$ cat config.mk
export PLATFORM = asap7
export DESIGN_NAME = keypad_code_lock
export DESIGN_NICKNAME = d
export VERILOG_FILES = /design/src/rtl/lock_pkg.sv /design/src/rtl/key_event_sync.sv /design/src/rtl/keypad_code_lock.sv
export SDC_FILE = /design/constraint.sdc
export NUM_CORES = 1
export LEC_CHECK = 0
export ABC_AREA = 1
export ABC_CLOCK_PERIOD_IN_PS = 950
export BUFFER_PORTS_ARGS = -buffer_cell BUFx2_ASAP7_75t_R
export CAP_MARGIN = 20
export CORE_AREA = 2 2 15.1 15.3
export CORNER = TC
export DETAILED_ROUTE_END_ITERATION = 10
export DIE_AREA = 0 0 17.1 17.3
export PLACE_DENSITY = 0.62
export SYNTH_ARGS = -nofsm -noshare
export SYNTH_HDL_FRONTEND = slang
export SYNTH_SLANG_ARGS = --single-unit
$ cat constraint.sdc
# times in ps, capacitances in fF
create_clock -name hwclk -period 950 [get_ports hwclk]
set_clock_uncertainty 20 [all_clocks]
set_input_delay 95 -clock hwclk [delete_from_list [all_inputs] [get_ports hwclk]]
set_output_delay 95 -clock hwclk [all_outputs]
set_load 2 [all_outputs]
$ cat src/rtl/lock_pkg.sv
// Shared state encoding, blink request codes and default key codes for the
// keypad code lock.
package lock_pkg;

    typedef enum logic [2:0] {
        ST_IDLE,
        ST_CHECK,
        ST_UNLOCKED,
        ST_PROGRAM,
        ST_LOCKOUT
    } lock_state_e;

    localparam logic [1:0] BLINK_ACCEPT     = 2'd0;
    localparam logic [1:0] BLINK_REJECT     = 2'd1;
    localparam logic [1:0] BLINK_LOCKOUT    = 2'd2;
    localparam logic [1:0] BLINK_PROGRAMMED = 2'd3;

    localparam logic [3:0] DEFAULT_ENTER_KEY = 4'd11;
    localparam logic [3:0] DEFAULT_CLEAR_KEY = 4'd10;

    function automatic int max_int(input int a, input int b);
        return (a > b) ? a : b;
    endfunction

endpackage

$ cat src/rtl/key_event_sync.sv
// Brings the scanner's key-held flag into the hwclk domain and turns each key
// release into a single-cycle event carrying the key code.
module key_event_sync #(
    parameter int DIGIT_W = 4
) (
    input  logic               hwclk,
    input  logic               rst_n,
    input  logic               bstate,
    input  logic [DIGIT_W-1:0] button,
    output logic               key_valid,
    output logic [DIGIT_W-1:0] key_code
);

    logic               sync1_q;
    logic               sync2_q;
    logic               prev_q;
    logic [DIGIT_W-1:0] code_q;

    // button is held stable for several cycles after the release, so sampling
    // it every cycle gives a valid code in the cycle the release is seen.
    always_ff @(posedge hwclk or negedge rst_n) begin
        if (!rst_n) begin
            sync1_q <= 1'b0;
            sync2_q <= 1'b0;
            prev_q  <= 1'b0;
            code_q  <= '0;
        end else begin
            sync1_q <= bstate;
            sync2_q <= sync1_q;
            prev_q  <= sync2_q;
            code_q  <= button;
        end
    end

    assign key_valid = prev_q & ~sync2_q;
    assign key_code  = code_q;

endmodule

$ cat src/rtl/keypad_code_lock.sv
// Multi-digit code entry controller: collects key events, checks them against a
// reprogrammable code, enforces a retry limit with lockout and requests blinks.
module keypad_code_lock
    import lock_pkg::*;
#(
    parameter int                          CODE_LEN       = 4,
    parameter int                          DIGIT_W        = 4,
    parameter int                          MAX_TRIES      = 3,
    parameter int                          LOCKOUT_CYCLES = 36_000_000,
    parameter int                          UNLOCK_CYCLES  = 60_000_000,
    parameter logic [DIGIT_W-1:0]          ENTER_KEY      = DIGIT_W'(DEFAULT_ENTER_KEY),
    parameter logic [DIGIT_W-1:0]          CLEAR_KEY      = DIGIT_W'(DEFAULT_CLEAR_KEY),
    parameter logic [CODE_LEN*DIGIT_W-1:0] RESET_CODE     = {4'd1, 4'd2, 4'd3, 4'd4}
) (
    input  logic                              hwclk,
    input  logic                              rst_n,
    input  logic [DIGIT_W-1:0]                button,
    input  logic                              bstate,
    input  logic                              prog_en,
    output logic                              unlocked,
    output logic                              locked_out,
    output logic [$clog2(CODE_LEN+1)-1:0]     entry_count,
    output logic                              error,
    output logic                              blink_start,
    output logic [1:0]                        blink_type
);

    localparam int CNT_W = $clog2(CODE_LEN + 1);
    localparam int TRY_W = $clog2(MAX_TRIES + 1);
    localparam int TMR_W = $clog2(max_int(LOCKOUT_CYCLES, UNLOCK_CYCLES) + 1);
    localparam int BUF_W = CODE_LEN * DIGIT_W;

    localparam logic [TMR_W-1:0] LOCKOUT_LOAD = TMR_W'(LOCKOUT_CYCLES - 1);
    localparam logic [TMR_W-1:0] UNLOCK_LOAD  = TMR_W'(UNLOCK_CYCLES - 1);
    localparam logic [CNT_W-1:0] FULL_COUNT   = CNT_W'(CODE_LEN);
    localparam logic [TRY_W-1:0] LAST_TRY     = TRY_W'(MAX_TRIES - 1);

    logic               key_valid;
    logic [DIGIT_W-1:0] key_code;

    lock_state_e        state_q;
    logic [BUF_W-1:0]   buf_q;
    logic [CNT_W-1:0]   count_q;
    logic               overflow_q;
    logic [TRY_W-1:0]   tries_q;
    logic [TMR_W-1:0]   timer_q;
    logic [BUF_W-1:0]   code_q;
    logic               unlocked_q;
    logic               locked_out_q;
    logic               error_q;
    logic               blink_start_q;
    logic [1:0]         blink_type_q;

    logic [BUF_W-1:0]   buf_d;
    logic [CNT_W-1:0]   count_d;
    logic               overflow_d;
    logic               is_enter;
    logic               is_clear;
    logic               entry_full;
    logic               code_match;
    logic               timer_done;

    key_event_sync #(
        .DIGIT_W (DIGIT_W)
    ) u_key_sync (
        .hwclk     (hwclk),
        .rst_n     (rst_n),
        .bstate    (bstate),
        .button    (button),
        .key_valid (key_valid),
        .key_code  (key_code)
    );

    // Entry buffer after appending the current key; digits past CODE_LEN keep
    // shifting but poison the entry through the overflow flag.
    always_comb begin
        buf_d      = (buf_q << DIGIT_W) | BUF_W'(key_code);
        count_d    = (count_q == FULL_COUNT) ? count_q : count_q + CNT_W'(1);
        overflow_d = overflow_q | (count_q == FULL_COUNT);
        is_enter   = (key_code == ENTER_KEY);
        is_clear   = (key_code == CLEAR_KEY);
        entry_full = (count_q == FULL_COUNT) && !overflow_q;
        code_match = entry_full && (buf_q == code_q);
        timer_done = (timer_q == '0);
    end

    always_ff @(posedge hwclk or negedge rst_n) begin
        if (!rst_n) begin
            state_q       <= ST_IDLE;
            buf_q         <= '0;
            count_q       <= '0;
            overflow_q    <= 1'b0;
            tries_q       <= '0;
            timer_q       <= '0;
            code_q        <= RESET_CODE;
            unlocked_q    <= 1'b0;
            locked_out_q  <= 1'b0;
            error_q       <= 1'b0;
            blink_start_q <= 1'b0;
            blink_type_q  <= BLINK_ACCEPT;
        end else begin
            error_q       <= 1'b0;
            blink_start_q <= 1'b0;

            case (state_q)
                ST_IDLE: begin
                    if (key_valid) begin
                        if (is_enter) begin
                            state_q <= ST_CHECK;
                        end else if (is_clear) begin
                            buf_q      <= '0;
                            count_q    <= '0;
                            overflow_q <= 1'b0;
                        end else begin
                            buf_q      <= buf_d;
                            count_q    <= count_d;
                            overflow_q <= overflow_d;
                        end
                    end
                end

                ST_CHECK: begin
                    buf_q         <= '0;
                    count_q       <= '0;
                    overflow_q    <= 1'b0;
                    blink_start_q <= 1'b1;
                    if (code_match) begin
                        state_q      <= ST_UNLOCKED;
                        unlocked_q   <= 1'b1;
                        timer_q      <= UNLOCK_LOAD;
                        tries_q      <= '0;
                        blink_type_q <= BLINK_ACCEPT;
                    end else begin
                        error_q <= 1'b1;
                        tries_q <= tries_q + TRY_W'(1);
                        if (tries_q == LAST_TRY) begin
                            state_q      <= ST_LOCKOUT;
                            locked_out_q <= 1'b1;
                            timer_q      <= LOCKOUT_LOAD;
                            blink_type_q <= BLINK_LOCKOUT;
                        end else begin
                            state_q      <= ST_IDLE;
                            blink_type_q <= BLINK_REJECT;
                        end
                    end
                end

                // Expiry is tested before the key so a coincident key is dropped.
                ST_UNLOCKED: begin
                    if (timer_done) begin
                        state_q    <= ST_IDLE;
                        unlocked_q <= 1'b0;
                    end else begin
                        timer_q <= timer_q - TMR_W'(1);
                        if (key_valid && is_enter) begin
                            state_q    <= ST_IDLE;
                            unlocked_q <= 1'b0;
                        end else if (key_valid && is_clear && prog_en) begin
                            state_q    <= ST_PROGRAM;
                            unlocked_q <= 1'b0;
                            buf_q      <= '0;
                            count_q    <= '0;
                            overflow_q <= 1'b0;
                        end
                    end
                end

                ST_PROGRAM: begin
                    if (!prog_en || (key_valid && is_enter && !entry_full)) begin
                        state_q    <= ST_UNLOCKED;
                        unlocked_q <= 1'b1;
                        timer_q    <= UNLOCK_LOAD;
                        error_q    <= 1'b1;
                        buf_q      <= '0;
                        count_q    <= '0;
                        overflow_q <= 1'b0;
                    end else if (key_valid) begin
                        if (is_enter) begin
                            state_q       <= ST_IDLE;
                            code_q        <= buf_q;
                            blink_start_q <= 1'b1;
                            blink_type_q  <= BLINK_PROGRAMMED;
                            buf_q         <= '0;
                            count_q       <= '0;
                            overflow_q    <= 1'b0;
                        end else if (is_clear) begin
                            buf_q      <= '0;
                            count_q    <= '0;
                            overflow_q <= 1'b0;
                        end else begin
                            buf_q      <= buf_d;
                            count_q    <= count_d;
                            overflow_q <= overflow_d;
                        end
                    end
                end

                ST_LOCKOUT: begin
                    if (timer_done) begin
                        state_q      <= ST_IDLE;
                        locked_out_q <= 1'b0;
                        tries_q      <= '0;
                    end else begin
                        timer_q <= timer_q - TMR_W'(1);
                    end
                end

                default: begin
                    state_q <= ST_IDLE;
                end
            endcase
        end
    end

    assign unlocked    = unlocked_q;
    assign locked_out  = locked_out_q;
    assign entry_count = count_q;
    assign error       = error_q;
    assign blink_start = blink_start_q;
    assign blink_type  = blink_type_q;

endmodule

==> summary.md <==
| Metric | Value |
|---|---|
| Outcome | `completed` |
| PostCTS Resize Cnt | `0` |
| Seq/Total Area, Yosys | `40.38%` |
| Routed Antenna Nets | `0` |
| CTS root buf | `BUFx4` |
| Hold wc startpoint | `button[3]` |
| Power Dens Cells | `7658 nW/um^2` |
| CP max FO | `35` |
| Later-pin clock latency in the skew report | `around 65 ps` |
| Final hold violation count | `0` |
| RD Place Congestion | `around 0.55` |
| Pre-antenna DRT Iters | `5` |
| Die W | `between 15 and 20 microns` |
| Reg2reg start | `timer_q[0]$_DFFE_PN0P_` |
| Synth top area share | `40.38%` |
| Synth area leaders | `DFFASRHQNx1 40%, NAND2x1 13%, NOR2x1 9.1%` |
| Critical path's slowest cell | `NOR2x2` |
| Period utilization | `48.73%` |
| Final wirelength | `1214 microns` |
| Max clock buf depth | `2` |
| Design Power | `0.6384 mW` |
| Commonest cells after routing, fill and taps aside | `110 x NAND2x1, 81 x INVx1, 80 x DFFASRHQNx1, 80 x TIEHIx1, 78 x NOR2x1` |
| CP Capture Type | `flop` |
| Mapped cell area | `75.10 sq um` |
| Final slew viol count | `0` |
| Num rows | `48` |
| GR Overflow Total | `0` |
| Routed WL per cell | `about 1.6 microns` |
| Worst hold-check path type | `in2reg` |
| Total GRT Usage | `5.118%` |
| Worst EP arrival | `487 ps` |
| Register Area | `30.33 sq um` |
| Setup bufs post-CTS | `0` |
| Area leader, netlist | `DFFASRHQNx1` |
| CTS buffer count | `9` |
| Worst setup startpoint | `timer_q[0]$_DFFE_PN0P_` |
| Cells after Synth | `565` |
| I/O pin count | `17` |
| Crit Path Class | `reg2reg` |
| First-pass GRT wire length | `2038 microns` |
| Largest net degree at the start of global routing | `81` |
| Final setup fails | `0` |
| CTS tree | `built` |
| Crit path launch type | `flop` |
| Critical path's largest stage delay | `87 ps` |
| CP Data Required Time | `974 ps` |
| Routed M2 length | `490 microns` |
| Layout cell share with drive strength beyond 1 | `15.59%` |
| Reg clk slew, reported paths | `25 ps` |
| Lkg Pwr | `~50 nW` |
| Nets | `670` |
| Place WS | `477.1 ps` |
| Tmin final | `approximately 460 ps` |
| Initial core utilization | `44.53%` |
| HPWL after detailed placement | `889.2 microns` |
| Residual DRC count | `0` |
| Synth cell types | `26` |
| Mean Syn Cell Area | `0.1329 sq um` |
| RSZ-0062 raised after global routing | `no` |
| Relative slew slack | `34.67%` |
| Most common cell after layout, fill and taps aside | `NAND2x1` |
| Crit-path cells | `NAND2x2 > NOR2x2 > NAND2x2 > NOR2x2 > NAND2x2 > AOI21x1 > NOR2x2 > NOR2x1 > AOI21x1` |
| Max-cap violation count | `0` |
| Max VDD drop | `0.001874 V` |
| # port buffers | `16` |
| Flops & latches, synth | `80` |
| P&R area growth vs syn | `11.01%` |
| Worst setup margin | `487.1 ps` |
| Fillcell total | `887` |
| CTS Hold Bufs | `0` |
| Hold slack | `8.237 ps` |
| Worst slew pin tran | `209.1 ps` |
| Clock tree sinks | `80` |
| FMAX | `2.160 GHz` |
| Setup TNS | `0 ps` |
| Ant diodes | `0` |
| H-tree depth | `3` |
| M4 WL | `79 microns` |
| Die area | `just under 300 sq um` |
| Die Y | `17.30 microns` |
| Vias/cell | `5.936` |
| Initial DRC count | `between 90 and 100` |
| Layout Utilization | `around 49%` |
| M3 WL post-DR | `626 microns` |
| Vias in the first global route | `4344` |
| Synth warn | `1` |
| Footprint of the multi-input gates | `39.76 sq um` |
| Vias | `4529` |
| Core area | `168.7 sq um` |
==> where the power goes <==
part           leakage, nW  total (mW)  internal, mW  switching (mW)
Combinational         34.9       0.383         0.148           0.235
Sequential            14.3       0.190         0.152          0.0375
Clock                 2.19      0.0657        0.0302          0.0355
==> worst paths after layout <==
check / endpoint / slack, ps / cells past startpoint
worst max-delay path: buf_q[14]$_DFFE_PN0P_ / 487 / 9
worst min-delay path: u_key_sync.key_code[3]$_DFF_PN0_ / 8 / 1
worst max register to register: buf_q[14]$_DFFE_PN0P_ / 487 / 9
worst min register to register: u_key_sync.sync2_q$_DFF_PN0_ / 26 / 1
max in group asynchronous: code_q[9]$_DFFE_PN1P_ / 794 / 2
min in group asynchronous: timer_q[21]$_DFFE_PN0P_ / 36 / 2
==> routing by layer <==
| metal | share of wire, % | track usage, % |
|---|---|---|
| M2 | 40 | 11.12 |
| M3 | 52 | 10.86 |
| M4 | 6.5 | 1.325 |
| M5 | 1.5 | 1.422 |
| M6 | 0 | 0 |
| M7 | 0 | 0 |
==> worst max-delay path: cells and delay by family (launching register included) <==
kind,cells,cell delay (ps)
AOI/OAI and AO/OA,2,47
DFF,1,76
and+or+nand+nor,7,273
==> cell families after synthesis <==
family | synth area share, %
xor gates and xnor gates | 5.766
AOI/OAI and AO/OA | 14.97
other | 0.05824
and+or+nand+nor | 32.21
DFF | 40.38
buffers and inverters | 6.620
==> stage by stage <==
step | area [sq um] | instances
finish | 83.37 | 763
detailed placement | 81.59 | 747
global placement | 81.59 | 747
floorplan | 78.56 | 644
global route | 83.37 | 763
CTS | 83.37 | 763
==> cell usage after synthesis <==
library cell  number
NOR2x1            78
AND2x2            13
OAI21x1           28
OAI22x1            1
NAND2x2            9
AND3x1             9
XNOR2x2            9
OR2x2              3
NOR2x2             3
OA21x2            11
INVx1             81
DFFASRHQNx1       80
AND4x1             1
TIEHIx1            1
BUFx2              6
OR4x1              1
OR3x1             10
INVx2              3
AO21x1            38
NAND3x1           11
BUFx6f             5
NAND2x1          110
BUFx3              1
NOR3x1             6
XOR2x2            18
AOI21x1           29
==> final cells by class <==
class / instances / share of cell area, %
Tie cell: 80 / 4.197
Inverter: 84 / 4.460
Sequential cell: 80 / 36.38
Tap cell: 96 / 3.358
Clock inverter: 4 / 0.3673
Timing Repair Buffer: 19 / 1.784
Multi-Input combinational cell: 388 / 47.69
Clock buffer: 12 / 1.766
==> sequential cells by signal (all words and copies together) (netlist names) <==
register             flops
code_q                  16
locked_out               1
overflow_q               1
blink_type               2
blink_start              1
u_key_sync.sync1_q       1
tries_q                  2
buf_q                   16
u_key_sync.prev_q        1
entry_count              3
timer_q                 26
unlocked                 1
u_key_sync.sync2_q       1
state_q                  3
error                    1
u_key_sync.key_code      4
(Power assumes the default switching activity.)
